$ cat config.mk
export PLATFORM = asap7
export DESIGN_NAME = rr_arbiter_4
export DESIGN_NICKNAME = d
export VERILOG_FILES = /design/src/rtl/arb_pkg.sv /design/src/rtl/rr_prio_enc_4.sv /design/src/rtl/rr_arbiter_4.sv
export SDC_FILE = /design/constraint.sdc
export NUM_CORES = 1
export LEC_CHECK = 0
export ABC_AREA = 1
export BUFFER_PORTS_ARGS = -buffer_cell BUFx4_ASAP7_75t_R
export CAP_MARGIN = 20
export CORE_MARGIN = 1
export CORE_UTILIZATION = 50
export CORNER = BC
export DETAILED_ROUTE_END_ITERATION = 10
export HOLD_SLACK_MARGIN = 2.0
export PLACE_DENSITY_LB_ADDON = 0.3
export SLEW_MARGIN = 20
export SYNTH_ARGS = -nofsm -noshare
export SYNTH_HDL_FRONTEND = slang
export SYNTH_SLANG_ARGS = --single-unit
$ cat constraint.sdc
# times in ps, capacitances in fF
create_clock -name clk -period 202 [get_ports clk]
set_input_delay 10.1 -clock clk [delete_from_list [all_inputs] [get_ports clk]]
set_output_delay 10.1 -clock clk [all_outputs]
set_load 1 [all_outputs]
$ cat src/rtl/arb_pkg.sv
// Shared constants for the four-client round-robin arbiter and its priority encoder.
package arb_pkg;

  localparam int NUM_REQ = 4;
  localparam int IDX_W   = 2;

  localparam logic [0:0] IDLE  = 1'b0;
  localparam logic [0:0] GRANT = 1'b1;

  // Starting from 3 makes client 0 the first candidate after reset.
  localparam logic [IDX_W-1:0] LAST_IDX_RST = 2'd3;

  function automatic logic [NUM_REQ-1:0] idx_to_onehot(input logic [IDX_W-1:0] idx);
    return 4'b0001 << idx;
  endfunction

endpackage

$ cat src/rtl/rr_prio_enc_4.sv
// Rotating priority encoder: picks the first set request bit searching upward
// from base+1, wrapping modulo 4.
module rr_prio_enc_4
  import arb_pkg::*;
(
  input  logic [NUM_REQ-1:0] req,
  input  logic [IDX_W-1:0]   base,
  output logic [IDX_W-1:0]   pick,
  output logic               any
);

  logic [IDX_W-1:0] cand;
  logic             found;

  always_comb begin
    pick  = '0;
    cand  = '0;
    found = 1'b0;
    any   = |req;
    // Offset 4 wraps back onto base itself, so a lone request at base still wins.
    for (int i = 1; i <= NUM_REQ; i++) begin
      cand = base + i[IDX_W-1:0];
      if (!found && req[cand]) begin
        pick  = cand;
        found = 1'b1;
      end
    end
  end

endmodule

$ cat src/rtl/rr_arbiter_4.sv
// Four-requester round-robin arbiter with registered one-hot and encoded grant.
// Define ARB_TIMEOUT_EN to revoke a grant after MAX_HOLD consecutive cycles.
module rr_arbiter_4
  import arb_pkg::*;
#(
  parameter int MAX_HOLD = 16,
  parameter int CNT_W    = 8
) (
  input  logic               clk,
  input  logic               rst,
  input  logic [NUM_REQ-1:0] req,
  output logic [NUM_REQ-1:0] gnt,
  output logic [IDX_W-1:0]   gnt_idx,
  output logic               gnt_valid,
  output logic               timeout
);

  if (MAX_HOLD < 2 || MAX_HOLD > 255 || (2 ** CNT_W) <= MAX_HOLD) begin : g_bad_param
    $error("rr_arbiter_4: MAX_HOLD must be 2..255 and fit in CNT_W bits");
  end

  logic [0:0]       state;
  logic [IDX_W-1:0] last_idx;
  logic [IDX_W-1:0] pick;
  logic             any_req;
  logic             hold_expired;

  rr_prio_enc_4 u_prio_enc (
    .req  (req),
    .base (last_idx),
    .pick (pick),
    .any  (any_req)
  );

`ifdef ARB_TIMEOUT_EN
  localparam logic [CNT_W-1:0] HOLD_LAST = CNT_W'(MAX_HOLD - 1);

  logic [CNT_W-1:0] hold_cnt;
  logic             timeout_q;

  assign hold_expired = (hold_cnt == HOLD_LAST);

  // Counter sits at zero in IDLE, so the first GRANT cycle counts as 0.
  always_ff @(posedge clk) begin
    if (rst) begin
      hold_cnt  <= '0;
      timeout_q <= 1'b0;
    end else begin
      timeout_q <= (state == GRANT) && req[gnt_idx] && hold_expired;
      hold_cnt  <= (state == GRANT) ? hold_cnt + 1'b1 : '0;
    end
  end

  assign timeout = timeout_q;
`else
  assign hold_expired = 1'b0;
  assign timeout      = 1'b0;
`endif

  always_ff @(posedge clk) begin
    if (rst) begin
      state    <= IDLE;
      last_idx <= LAST_IDX_RST;
      gnt      <= '0;
      gnt_idx  <= '0;
    end else begin
      case (state)
        IDLE: begin
          if (any_req) begin
            gnt      <= idx_to_onehot(pick);
            gnt_idx  <= pick;
            last_idx <= pick;
            state    <= GRANT;
          end
        end
        default: begin
          // A revoked owner keeps last_idx, so other waiting clients go first.
          if (!req[gnt_idx] || hold_expired) begin
            gnt     <= '0;
            gnt_idx <= '0;
            state   <= IDLE;
          end
        end
      endcase
    end
  end

  assign gnt_valid = |gnt;

endmodule

## Word level (Yosys, flattened, before mapping)

Cells that the tools add are included.

| storage, ports and cells | value |
|---|---|
| bits of input ports | 6 |
| flip-flop bits (word level) | 9 |
| logic and storage cells | 52 |

| cells by class | value |
|---|---|
| equal/unequal tests | 1 |
| shift-type cells | 1 |
| bitwise logic cells | 1 |
| mux-type cells | 26 |
| reduce and logical (&&, ||, !) cells | 11 |
| magnitude comparators | 5 |
| add/sub/neg operators | 3 |

Operator list:

| operator | number |
|---|---|
| 2-bit by 3-bit less-than comparator with 1-bit output (second input constant) | 5 |
| 2-bit two-way mux | 7 |
| 4-bit two-way mux | 3 |
| 1-bit two-way mux | 11 |
| 1-bit binary-select mux with 2-bit select | 5 |
| 4-bit OR reduction | 2 |
| 2-bit adder (second input constant) | 2 |
| 2-bit AND reduction | 2 |
| 1-bit by 2-bit left shift with 4-bit output (first input constant) | 1 |
| 1-bit logical AND | 3 |
| 1-bit logical NOT | 3 |
| 2-bit by 1-bit adder with 2-bit output (second input constant) | 1 |
| 2-bit inequality test (second input constant) | 1 |
| 2-bit nonzero test | 1 |
| 1-bit inverter | 1 |

## Depth between registers and ports, before layout

Gate-level depths: netlist of the first run.

| depth | value |
|---|---|
| word-level depth | 16 |
| depth in mapped cells | 11 |
| mapped depth without buffers | 11 |

## Cells and area by module

From an unflattened synthesis of the first run, not the netlist that was laid out.

| unflattened totals | value |
|---|---|
| cells, all modules | 121 |
| area, all modules | 13.370 µm² |

By module, submodules not included:

| module | times used | seq. area each (µm²) | cells an instance | area an instance (µm²) |
|---|---|---|---|---|
| rr_arbiter_4 | 1 | 2.624 | 68 | 7.786 |
| rr_prio_enc_4 | 1 | 0.000 | 53 | 5.584 |

## Least setup slack after synthesis of the first run

OpenSTA, ideal clock, no wires.

| timing | value |
|---|---|
| kind | reg2reg |
| start | reg last_idx[0] |
| end | reg gnt[3] |
| clock period less this slack | 197.1 ps |
| setup slack | 4.9 ps |
| library setup time | 14.6 ps |
| cell stages (with the launch flop) | 12 |
| data required time | 187.4 ps |
| arrival | 182.5 ps |
| path buffers | 1 |
| cell sequence | DFFHQNx1 > BUFx12f > XOR2x1 > INVx4 > NOR2x2 > NOR2x2 > NAND2x1 > OAI21x1 > NOR2x2 > INVx2 > NAND2x1 > AOI21x1 |

| on the way | value |
|---|---|
| cells in the longest elaborated chain, start to end | 16 |

RTL lines:

| what | RTL line | source |
|---|---|---|
| from (decl) | rr_arbiter_4.sv:23 | `logic [IDX_W-1:0] last_idx;` |
| from (signal assigned) | rr_arbiter_4.sv:72 | `last_idx <= pick;` |
| 2-bit by 1-bit adder with 2-bit output | rr_prio_enc_4.sv:22 | `cand = base + i[IDX_W-1:0];` |
| 1-bit binary-select mux with 2-bit select | rr_prio_enc_4.sv:23 | `if (!found && req[cand]) begin` |
| 1-bit two-way mux (implied by the code) | rr_prio_enc_4.sv:23 |  |
| 1-bit two-way mux | rr_prio_enc_4.sv:23 |  |
| 1-bit logical NOT | rr_prio_enc_4.sv:23 |  |
| 1-bit logical AND | rr_prio_enc_4.sv:23 |  |
| 1-bit two-way mux | rr_prio_enc_4.sv:23 |  |
| 1-bit logical NOT | rr_prio_enc_4.sv:23 |  |
| 1-bit logical AND | rr_prio_enc_4.sv:23 |  |
| 1-bit two-way mux | rr_prio_enc_4.sv:23 |  |
| 1-bit logical NOT | rr_prio_enc_4.sv:23 |  |
| 1-bit logical AND | rr_prio_enc_4.sv:23 |  |
| 2-bit two-way mux (*) | rr_prio_enc_4.sv:23 |  |
| 1-bit by 2-bit left shift with 4-bit output (*) | arb_pkg.sv:14 | `return 4'b0001 << idx;` |
| 4-bit two-way mux (*) | rr_arbiter_4.sv:69 | `if (any_req) begin` |
| 4-bit two-way mux (*) | rr_arbiter_4.sv:67 | `case (state)` |
| to (signal assigned) | rr_arbiter_4.sv:70 | `gnt <= idx_to_onehot(pick);` |
| to (decl) | rr_arbiter_4.sv:12 | `output logic [NUM_REQ-1:0] gnt,` |

Every way passes the cells marked *; elsewhere a longest branch is shown, timed or not. The select of a mux whose other input is x is not followed.
A chain may end at the register's enable or synchronous reset.

## Final worst setup path of the first run

Ends and elaborated chain as after synthesis.

==> key figures, run 1 <==
Yosys
  • Mean Syn Cell Area: 0.112 um^2
  • Yosys warning count: 1
  • Yosys reg bits: 9
  • Yosys cell types: 25
  • Synth area leader: DFFHQNx1
  • Largest cells by area after synthesis: DFFHQNx1, NAND2x1, AOI21x1, OAI21x1, INVx1
  • Share of the synthesized area in the top cell type: 21.5%
  • Register area share after synthesis: 21.5%
  • Cells after Synth: 109
  • Mapped cell area: 12.2 um^2
  • Synth Net Count: 115

Power and ir drop
  • Pwr Density: 38300 nW/um^2
  • Peak VDD IR: 0.0108 V
  • Leak: 9.16 nW
  • Design Power: 0.000572 W

Timing
  • Slew Limit Fails: 0
  • F_max: 5050 MHz
  • Tmin final: 198 ps
  • Clk_skew: 1.38 ps
  • Hold Vio Cnt, Final: 0
  • Max-Slew Margin vs Limit: 85.4%
  • Worst-margin pin slew: 46.6 ps
  • Period utilization: 98.1%
  • Hold_ws: 6.54 ps
  • Setup TNS: 0 ps
  • Final setup viols: 0
  • RSZ-0062 raised after global routing: yes

Final layout
  • Antenna diodes: 0
  • Layout area overhead: 22.3%
  • # nets final: 135
  • Filler cells: 141
  • Fin util: 62.5%
  • Share of cells above drive strength 1: 32.8%

Route
  • Length of routed wiring on M2: 79 um
  • DR iter-0 viols: 0
  • Routed wl M3: 110 um
  • Vias after detailed routing: 925
  • Vias per cell: 5.64
  • Routed WL per cell: 1.28 um
  • DR WL M4: 13 um
  • Residual DRC: 0
  • Routed WL: 210 um
  • DRT Pass-1 Iters: 1
  • ANT nets after route: 0

Global routing
  • Global Route Usage Sum: 5.98%
  • Largest net degree at the start of global routing: 11
  • Vias in the first global route: 884
  • First-pass GRT wire length: 367 um
  • GRT overflow: 0

Critical path
  • Crit path max-delay family: simple AND/OR/NAND/NOR gates
  • Data required, critical path: 222 ps
  • Slowest cell on crit path: DFFHQNx1
  • Critical R2R Capture: gnt[3]
  • Critical-path maximum fanout: 9
  • CP Capture Type: flop
  • Worst Path Arrival: 219 ps
  • RR Startpoint: last_idx[0]
  • Top cell by count, worst path: NOR2x2
  • Worst path depth: 11
  • Slowest stage delay, CP: 44 ps
  • Critical Path End: gnt[3]
  • Critical-path cell list: BUFx6f > XOR2x1 > INVx4 > NOR2x2 > NOR2x2 > NAND2x1 > OAI21x1 > NOR2x2 > INVx2 > NAND2x1 > AOI21x1
  • Crit start category: flop
  • Setup slack, reg-to-reg: 4 ps
  • Worst Setup SP: last_idx[0]
  • Crit Path Category: reg2reg
  • Reg2reg path depth: 11
  • WP buf/inv: 3

Placed design
  • PortBufs: 12
  • Routability congestion estimate: 0.496
  • Hpwl dp: 180 um

Die
  • Die width: 6.94 um
  • Core box area: 23.9 um^2
  • Site row count: 18
  • Die Y: 6.94 um
  • Die area: 48.2 um^2
  • Initial core utilization: 51.1%
  • Ports: 14

Clock tree
  • Clock sink count: 9
  • CTS buffer count: 3
  • Clock transition at the registers of the reported paths: 13 ps
  • Clock Latency Late Sink: 29 ps
  • # resized after CTS: 0
  • Root Buffer: BUFx2
  • Buffers from clock root to sink, at most: 2
  • H-tree levels: 1
  • CTS tree: built

Run
  • MaxCap Viol Count: 0

Outcome
  • Status: finished, final reports clean

Worst hold path
  • Hold Path Class: in2reg
## area by class of cell
cell class              count  area (um^2)  area share [%]
flip-flops and latches      9         2.62            17.6
well taps                  36         1.05            7.03
clock buffers               4        0.292            1.95
repair buffers             18         1.79            12.0
multi-input cells          76         8.18            54.8
tie cells                   1       0.0437           0.293
inverters                  20        0.948            6.35
## stage by stage
stage	std cells	setup WS (ps)	instance area (um^2)
2_1_floorplan	109	4.90	12.2
3_3_place_gp	156	1.77	14.3
3_5_place_dp	156	-0.345	14.3
4_1_cts	161	3.45	14.7
5_1_grt	164	-4.91	14.9
6_report	164	3.80	14.9
## synthesized netlist by cell type
cell type,number
AND2x2,1
AND4x2,1
AO21x1,4
AO21x2,1
AOI211x1,1
AOI21x1,9
BUFx12f,1
BUFx2,2
DFFHQNx1,9
INVx1,17
INVx2,2
INVx4,1
NAND2x1,21
NAND2x2,4
NAND3x1,1
NOR2x1,8
NOR2x2,3
NOR3x1,2
OA21x2,5
OAI21x1,9
OAI22x1,1
OR2x2,2
OR4x1,2
TIELOx1,1
XOR2x1,1
## worst min-delay path: stages
cell	delay (ps)
BUFx2	10
BUFx4	20
AOI21x1	6
## cell families (layout without fill, tap and decap cells)
logic type,after synthesis,in the layout,share of synthesized area (%)
buffers and inverters,23,42,11.1
XOR/XNOR,1,1,1.43
AND/OR/NAND/NOR,45,45,37.9
other,1,1,0.358
AO/OA/AOI/OAI,30,30,27.7
flip-flops,9,9,21.5
## worst min-delay path by stage
stage	end	slack [ps]	cells after the start	from
global route	gnt[2]	6	3	rst
detailed placement	gnt[3]	27	2	rst
floorplan	gnt[0]	24	2	rst
finish	gnt[3]	7	3	rst
CTS	gnt[3]	6	3	rst
global placement	gnt[3]	27	2	rst
## what timing repair did
action | CTS | global route
hold buffers | 1 | 0
endpoints found under the setup margin | 0 | 8
endpoints found under the hold margin | 4 | 0
setup buffers | 0 | 3
## sequential cells by signal, indices dropped and copies added (netlist names)
register / cells
last_idx: 2
state: 1
gnt_idx: 2
gnt: 4
## power by group
part	internal [W]	total, W	switching, W	leakage [nW]
combinational	0.000169	0.000402	0.000233	7.57
sequential	0.000106	0.000120	0.0000140	1.41
clock	0.0000262	0.0000498	0.0000237	0.174
## cells in the final DEF, fill, tap and decap left out
| cell type | instances |
|---|---|
| OA21x2 | 5 |
| BUFx6f | 1 |
| BUFx2 | 5 |
| OAI22x1 | 1 |
| NOR2x2 | 3 |
| INVx4 | 1 |
| OAI21x1 | 9 |
| DFFHQNx1 | 9 |
| NAND2x1 | 21 |
| NOR3x1 | 2 |
| AND4x2 | 1 |
| TIELOx1 | 1 |
| AOI211x1 | 1 |
| XOR2x1 | 1 |
| OR4x1 | 2 |
| AOI21x1 | 9 |
| NOR2x1 | 8 |
| INVx1 | 17 |
| AO21x1 | 4 |
| OR2x2 | 2 |
| NAND3x1 | 1 |
| AND2x2 | 1 |
| AO21x2 | 1 |
| BUFx4 | 12 |
| BUFx3 | 4 |
| NAND2x2 | 4 |
| INVx2 | 2 |
## routing by layer
metal  GRT usage (%)  vias to the layer above  share of wire [%]
M7                 0                        -                  0
M6                 0                        0                  0
M5              2.17                        0                2.9
M4              2.89                       11                6.2
M3              12.2                       27                 52
M2              11.9                      508                 38
M1                 -                      379                  -
(Power assumes the default switching activity.)
==> run 2, diff against run 1 <==
- clock period: 202 -> 218 ps (I/O delays scaled with it)
==> run 2 against run 1 <==
Compared with the run above: critical path depth stayed put; count of clock-buffer cells in the layout stayed put; first-iteration DRC count is 5 higher; global-route usage is 0.46 points lower; critical endpoint unchanged; largest power group unchanged; highest routed layer unchanged.
==> key figures, run 2 (synthesized netlist as in run 1, its figures left out) <==
Route
  • Routed WL per cell: 1.23 um (was 1.28 um)
  • Routed WL: 196 um (was 210 um)
  • Residual DRC: 0 (unchanged)
  • DRT Pass-1 Iters: 2 (was 1)
  • Vias per cell: 5.43 (was 5.64)
  • ANT nets after route: 0 (unchanged)
  • DR iter-0 viols: 5 (was 0)
  • Vias after detailed routing: 869 (was 925)

Outcome
  • Status: finished, final reports clean (unchanged)

Placed design
  • PortBufs: 12 (unchanged)
  • Inst Count DP: 155 (was 156)
  • Hpwl dp: 173 um (was 180 um)
  • Routability congestion estimate: 0.491 (was 0.496)
  • Pre-CTS WS: 12.5 ps (was -0.345 ps)

Timing
  • RSZ-0062 raised after global routing: no (was yes)
  • Hold Vio Cnt, Final: 0 (unchanged)
  • Period utilization: 92.9% (was 98.1%)
  • Clk_skew: 1.24 ps (was 1.38 ps)
  • Final setup viols: 0 (unchanged)
  • Worst-margin pin slew: 48.4 ps (was 46.6 ps)
  • Slew Limit Fails: 0 (unchanged)
  • F_max: 4940 MHz (was 5050 MHz)
  • Min setup slack post-route: 15.6 ps (was 3.80 ps)
  • Tmin final: 202 ps (was 198 ps)
  • Max-Slew Margin vs Limit: 84.9% (was 85.4%)
  • Setup TNS: 0 ps (unchanged)

Final layout
  • Fin util: 61.1% (was 62.5%)
  • Top reg by flops: gnt (unchanged)
  • Finished Layout Cells: 160 (was 164)
  • Share of cells above drive strength 1: 30.6% (was 32.8%)
  • Antenna diodes: 0 (unchanged)
  • Most common cell after layout, fill and taps aside: NAND2x1 (unchanged)
  • Filler cells: 141 (unchanged)
  • Layout area overhead: 19.5% (was 22.3%)
  • Largest regs: gnt x4, gnt_idx x2, last_idx x2 (unchanged)
  • Commonest non-fill, non-tap cells in the layout: NAND2x1, INVx1, BUFx4 (unchanged)
  • # nets final: 131 (was 135)
  • Max reg flops: 4 (unchanged)

Critical path
  • Crit start category: flop (unchanged)
  • Worst Path Arrival: 223 ps (was 219 ps)
  • Critical-path maximum fanout: 10 (was 9)
  • Crit Path Category: reg2reg (unchanged)
  • CP Capture Type: flop (unchanged)
  • Data required, critical path: 238 ps (was 222 ps)

Worst hold path
  • Hold Path Class: in2reg (unchanged)

Clock tree
  • Clock Latency Late Sink: 29 ps (about the same)
  • Buffers from clock root to sink, at most: 2 (unchanged)
  • Root Buffer: BUFx2 (unchanged)
  • CTS tree: built (unchanged)
  • # resized after CTS: 0 (unchanged)
  • Setup Fix Bufs, Post-CTS: 0 (unchanged)
  • Clock transition at the registers of the reported paths: 13 ps (about the same)
  • Clock sink count: 9 (unchanged)
  • CTS buffer count: 3 (unchanged)
  • H-tree levels: 1 (unchanged)

Die
  • Core box area: 23.9 um^2 (unchanged)
  • Die Y: 6.94 um (unchanged)
  • Die width: 6.94 um (unchanged)
  • Ports: 14 (unchanged)
  • Initial core utilization: 51.1% (unchanged)
  • Die area: 48.2 um^2 (unchanged)
  • Site row count: 18 (unchanged)

Power and ir drop
  • Pwr Density: 35100 nW/um^2 (was 38300 nW/um^2)
  • Peak VDD IR: 0.00930 V (was 0.0108 V)
  • Leak: 8.88 nW (was 9.16 nW)

Global routing
  • First-pass GRT wire length: 345 um (was 367 um)
  • GRT overflow: 0 (unchanged)
  • Global Route Usage Sum: 5.52% (was 5.98%)
  • Largest net degree at the start of global routing: 11 (unchanged)
  • Vias in the first global route: 852 (was 884)

Run
  • MaxCap Viol Count: 0 (unchanged)
run 2: repair_timing:
item,4_1_cts,5_1_grt
endpoints found under the setup margin,0,0
hold buffers,1,0
endpoints found under the hold margin,4,0
run 2: where the power goes:
group / switching (W) / internal, W
logic: 0.000211 / 0.000143
registers: 0.0000128 / 0.0000985
clock network: 0.0000225 / 0.0000243
run 2: path summary, 6_finish.rpt:
check / start / to / slack [ps] / cells after the start
worst max-delay path: last_idx[0] / gnt[3] / 16 / 11
worst min-delay path: rst / gnt[0] / 7 / 3
worst max register to register: last_idx[0] / gnt[3] / 16 / 11
worst min register to register: gnt[1] / gnt[1] / 46 / 3
run 2: area by class of cell:
cell class                      count  area, um^2  area share [%]
Inverter                           20       0.948            6.50
Clock buffer                        4       0.292            2.00
Tap cell                           36        1.05            7.20
Tie cell                            1      0.0437           0.300
Multi-Input combinational cell     76        8.18            56.1
Sequential cell                     9        2.62            18.0
Timing Repair Buffer               14        1.44            9.90
run 2: critical path: stages (launching register included):
cell      delay [ps]
DFFHQNx1          43
BUFx6f            22
XOR2x1            26
INVx4             14
NOR2x2            13
NOR2x2            10
NAND2x1            8
OAI21x1           17
NOR2x2            12
INVx2              8
NAND2x1            8
AOI21x1           10
run 2: stage by stage:
step	total power [W]	hold WS [ps]	area, um^2
after detailed placement	0.000469	27.8	14.2
after global routing	0.000533	7.12	14.6
after floorplan	0.000413	24.9	12.2
after CTS	0.000515	7.01	14.6
final	0.000512	7.11	14.6
after global placement	0.000466	27.6	14.2
run 2: per-layer routing:
metal,up-vias,track usage (%),routed length (um)
M1,370,-,-
M2,447,12.5,79
M3,42,10.3,94
M7,-,0,0
M4,10,2.30,15
M5,0,1.91,7
M6,0,0,0
==> run 3, diff against run 2 <==
- ABC_AREA: 1 -> unset
- CORE_AREA: unset -> 1 1 5.1 5.3
- CORE_MARGIN: 1 -> unset
- CORE_UTILIZATION: 50 -> unset
- DIE_AREA: unset -> 0 0 6.1 6.3
- TNS_END_PERCENT: unset -> 50
==> run 3 against run 2 <==
Compared with the run above: clock skew grew 0.19 ps; sequential cell count is the same; synthesized area fell by 41%; global-route usage is 0.88 points lower; clock power fell by 1%; synthesized cell count shrank 48%; die area shrank 20%; worst hold slack worse by 2.2 ps; worst setup slack improved by 49 ps; largest power group is now sequential cells.
==> key figures, run 3 <==
Route
  • ANT nets after route: 0 (unchanged)
  • Routed WL per cell: 1.26 um (was 1.23 um)
  • Routed WL: 129 um (was 196 um)
  • Residual DRC: 0 (unchanged)
  • DRT Pass-1 Iters: 4 (was 2)
  • DR iter-0 viols: 22 (was 5)
  • Vias per cell: 5.67 (was 5.43)
  • Vias after detailed routing: 578 (was 869)

Clock tree
  • Root Buffer: BUFx2 (unchanged)
  • Setup Fix Bufs, Post-CTS: 0 (unchanged)
  • # resized after CTS: 0 (unchanged)
  • Buffers from clock root to sink, at most: 2 (unchanged)
  • CTS buffer count: 3 (unchanged)
  • H-tree levels: 1 (unchanged)
  • Post-CTS Hold Buffers: 0 (was 1)
  • Clock Latency Late Sink: 28 ps (was 29 ps)
  • Clock transition at the registers of the reported paths: 13 ps (about the same)
  • Clock sink count: 9 (unchanged)
  • CTS tree: built (unchanged)

Yosys
  • Mapped cell area: 7.23 um^2 (was 12.2 um^2)
  • Cells after Synth: 57 (was 109)
  • Yosys reg bits: 9 (unchanged)
  • Yosys cell types: 23 (was 25)
  • Share of the synthesized area in the top cell type: 36.3% (was 21.5%)
  • Register area share after synthesis: 36.3% (was 21.5%)
  • Largest cells by area after synthesis: DFFHQNx1, AO32x2, INVx1, AO221x1, AO21x1 (was DFFHQNx1, NAND2x1, AOI21x1, OAI21x1, INVx1)
  • Yosys warning count: 1 (unchanged)
  • Synth area leader: DFFHQNx1 (unchanged)
  • Top FF cell, synth: DFFHQNx1 (unchanged)
  • Synth Net Count: 63 (was 115)
  • Count leader, synth: INVx1 (was NAND2x1)
  • Mean Syn Cell Area: 0.127 um^2 (was 0.112 um^2)
  • Commonest cells post-synth: INVx1, DFFHQNx1, AO32x2, AO21x1 (was NAND2x1, INVx1, AOI21x1, DFFHQNx1, OAI21x1)
  • Ys async rst share: 0% (unchanged)

Critical path
  • CP Capture Type: flop (unchanged)
  • Slowest stage delay, CP: 50 ps (was 43 ps)
  • Critical-path cell list: OR2x2 > AO211x2 > OA211x2 > AO32x2 (was BUFx6f > XOR2x1 > INVx4 > NOR2x2 > NOR2x2 > NAND2x1 > OAI21x1 > NOR2x2 > INVx2 > NAND2x1 > AOI21x1)
  • Data required, critical path: 244 ps (was 238 ps)
  • Crit Path Category: reg2reg (unchanged)
  • Crit start category: flop (unchanged)
  • Slowest cell on crit path: DFFHQNx1 (unchanged)
  • Crit path max-delay family: compound AO/OA/AOI/OAI gates (was simple AND/OR/NAND/NOR gates)
  • Worst Path Arrival: 180 ps (was 223 ps)
  • WP buf/inv: 0 (was 3)
  • Critical-path maximum fanout: 6 (was 10)

Die
  • Die area: 38.4 um^2 (was 48.2 um^2)
  • Core box area: 16.4 um^2 (was 23.9 um^2)
  • Die width: 6.10 um (was 6.94 um)
  • Initial core utilization: 44.1% (was 51.1%)
  • Site row count: 15 (was 18)
  • Ports: 14 (unchanged)
  • Die Y: 6.30 um (was 6.94 um)

Final layout
  • # nets final: 79 (was 131)
  • Max reg flops: 4 (unchanged)
  • Largest regs: gnt x4, gnt_idx x2, last_idx x2 (unchanged)
  • Fin util: 58.2% (was 61.1%)
  • Most common cell after layout, fill and taps aside: BUFx4 (was NAND2x1)
  • Share of cells above drive strength 1: 48.6% (was 30.6%)
  • Top reg by flops: gnt (unchanged)
  • Antenna diodes: 0 (unchanged)
  • Layout area overhead: 32.1% (was 19.5%)
  • Commonest non-fill, non-tap cells in the layout: BUFx4, INVx1, DFFHQNx1 (was NAND2x1, INVx1, BUFx4)

Timing
  • Period utilization: 70.4% (was 92.9%)
  • Setup TNS: 0 ps (unchanged)
  • Slew Limit Fails: 0 (unchanged)
  • Hold Vio Cnt, Final: 0 (unchanged)
  • Clk_skew: 1.43 ps (was 1.24 ps)
  • F_max: 6520 MHz (was 4940 MHz)
  • RSZ-0062 raised after global routing: no (unchanged)
  • Max-Slew Margin vs Limit: 87.7% (was 84.9%)
  • Tmin final: 153 ps (was 202 ps)
  • Min setup slack post-route: 64.5 ps (was 15.6 ps)
  • Hold_ws: 4.93 ps (was 7.11 ps)
  • Final setup viols: 0 (unchanged)
  • Worst-margin pin slew: 39.4 ps (was 48.4 ps)

Outcome
  • Status: finished, final reports clean (unchanged)

Global routing
  • First-pass GRT wire length: 218 um (was 345 um)
  • Largest net degree at the start of global routing: 9 (was 11)
  • Vias in the first global route: 550 (was 852)
  • GRT overflow: 0 (unchanged)
  • Global Route Usage Sum: 4.64% (was 5.52%)

Run
  • MaxCap Viol Count: 0 (unchanged)

Placed design
  • PortBufs: 12 (unchanged)
  • Hpwl dp: 108 um (was 173 um)
  • Pre-CTS WS: 60.3 ps (was 12.5 ps)
  • Routability congestion estimate: 0.475 (was 0.491)

Worst hold path
  • Hold Path Class: in2reg (unchanged)

Power and ir drop
  • Peak VDD IR: 0.00369 V (was 0.00930 V)
  • Pwr Density: 19600 nW/um^2 (was 35100 nW/um^2)
  • Design Power: 0.000188 W (was 0.000512 W)
  • Leak: 5.32 nW (was 8.88 nW)
## run 3: final timing paths
kind              startpoint     endpoint  slack, ps  cells after the start
setup reg to reg       state       gnt[2]         65                      4
hold / removal           rst  last_idx[1]          5                      2
setup / recovery       state       gnt[2]         65                      4
hold reg to reg       gnt[2]       gnt[2]         52                      2
## run 3: kinds of logic (layout without fill, tap and decap cells)
| kind of cell | after synthesis | after routing | synth area share (%) |
|---|---|---|---|
| flops | 9 | 9 | 36.3 |
| simple gates | 14 | 14 | 19.6 |
| other cells | 1 | 1 | 0.605 |
| buf+inv | 13 | 28 | 8.47 |
| compound gates | 20 | 20 | 35.1 |
## run 3: power breakdown
group / switching, W / internal, W / total [W]
Clock: 0.0000218 / 0.0000243 / 0.0000461
Combinational: 0.0000260 / 0.0000341 / 0.0000602
Sequential: 0.00000750 / 0.0000739 / 0.0000814
## run 3: per-layer routing
metal / share of wire [%] / wire, um / global-route usage [%] / up-vias
M2: 35 / 45 / 9.33 / 297
M4: 11 / 14 / 2.87 / 12
M5: 5.4 / 7 / 3.16 / 0
M6: 0 / 0 / 0 / 0
M7: 0 / 0 / 0 / -
M1: - / - / - / 235
M3: 48 / 62 / 7.81 / 34
## run 3: final cells by class
type                    instances  area (um^2)
clock buffers                   4        0.292
fillers                       103         6.85
inverters                      12        0.539
multi-input cells              34         3.95
flip-flops and latches          9         2.62
well taps                      30        0.875
tie cells                       1       0.0437
repair buffers                 12         1.22
## run 3: worst register-to-register path, delay by kind of cell, from the launching register on
| kind | cells | stage delay (ps) |
|---|---|---|
| flip-flops | 1 | 50 |
| AO/OA/AOI/OAI | 3 | 77 |
| AND/OR/NAND/NOR | 1 | 24 |
## run 3: per-stage QoR
step | cell area, um^2 | std cells
after floorplan | 7.23 | 57
after global placement | 9.26 | 98
after detailed placement | 9.26 | 98
after CTS | 9.55 | 102
after global routing | 9.55 | 102
final | 9.55 | 102
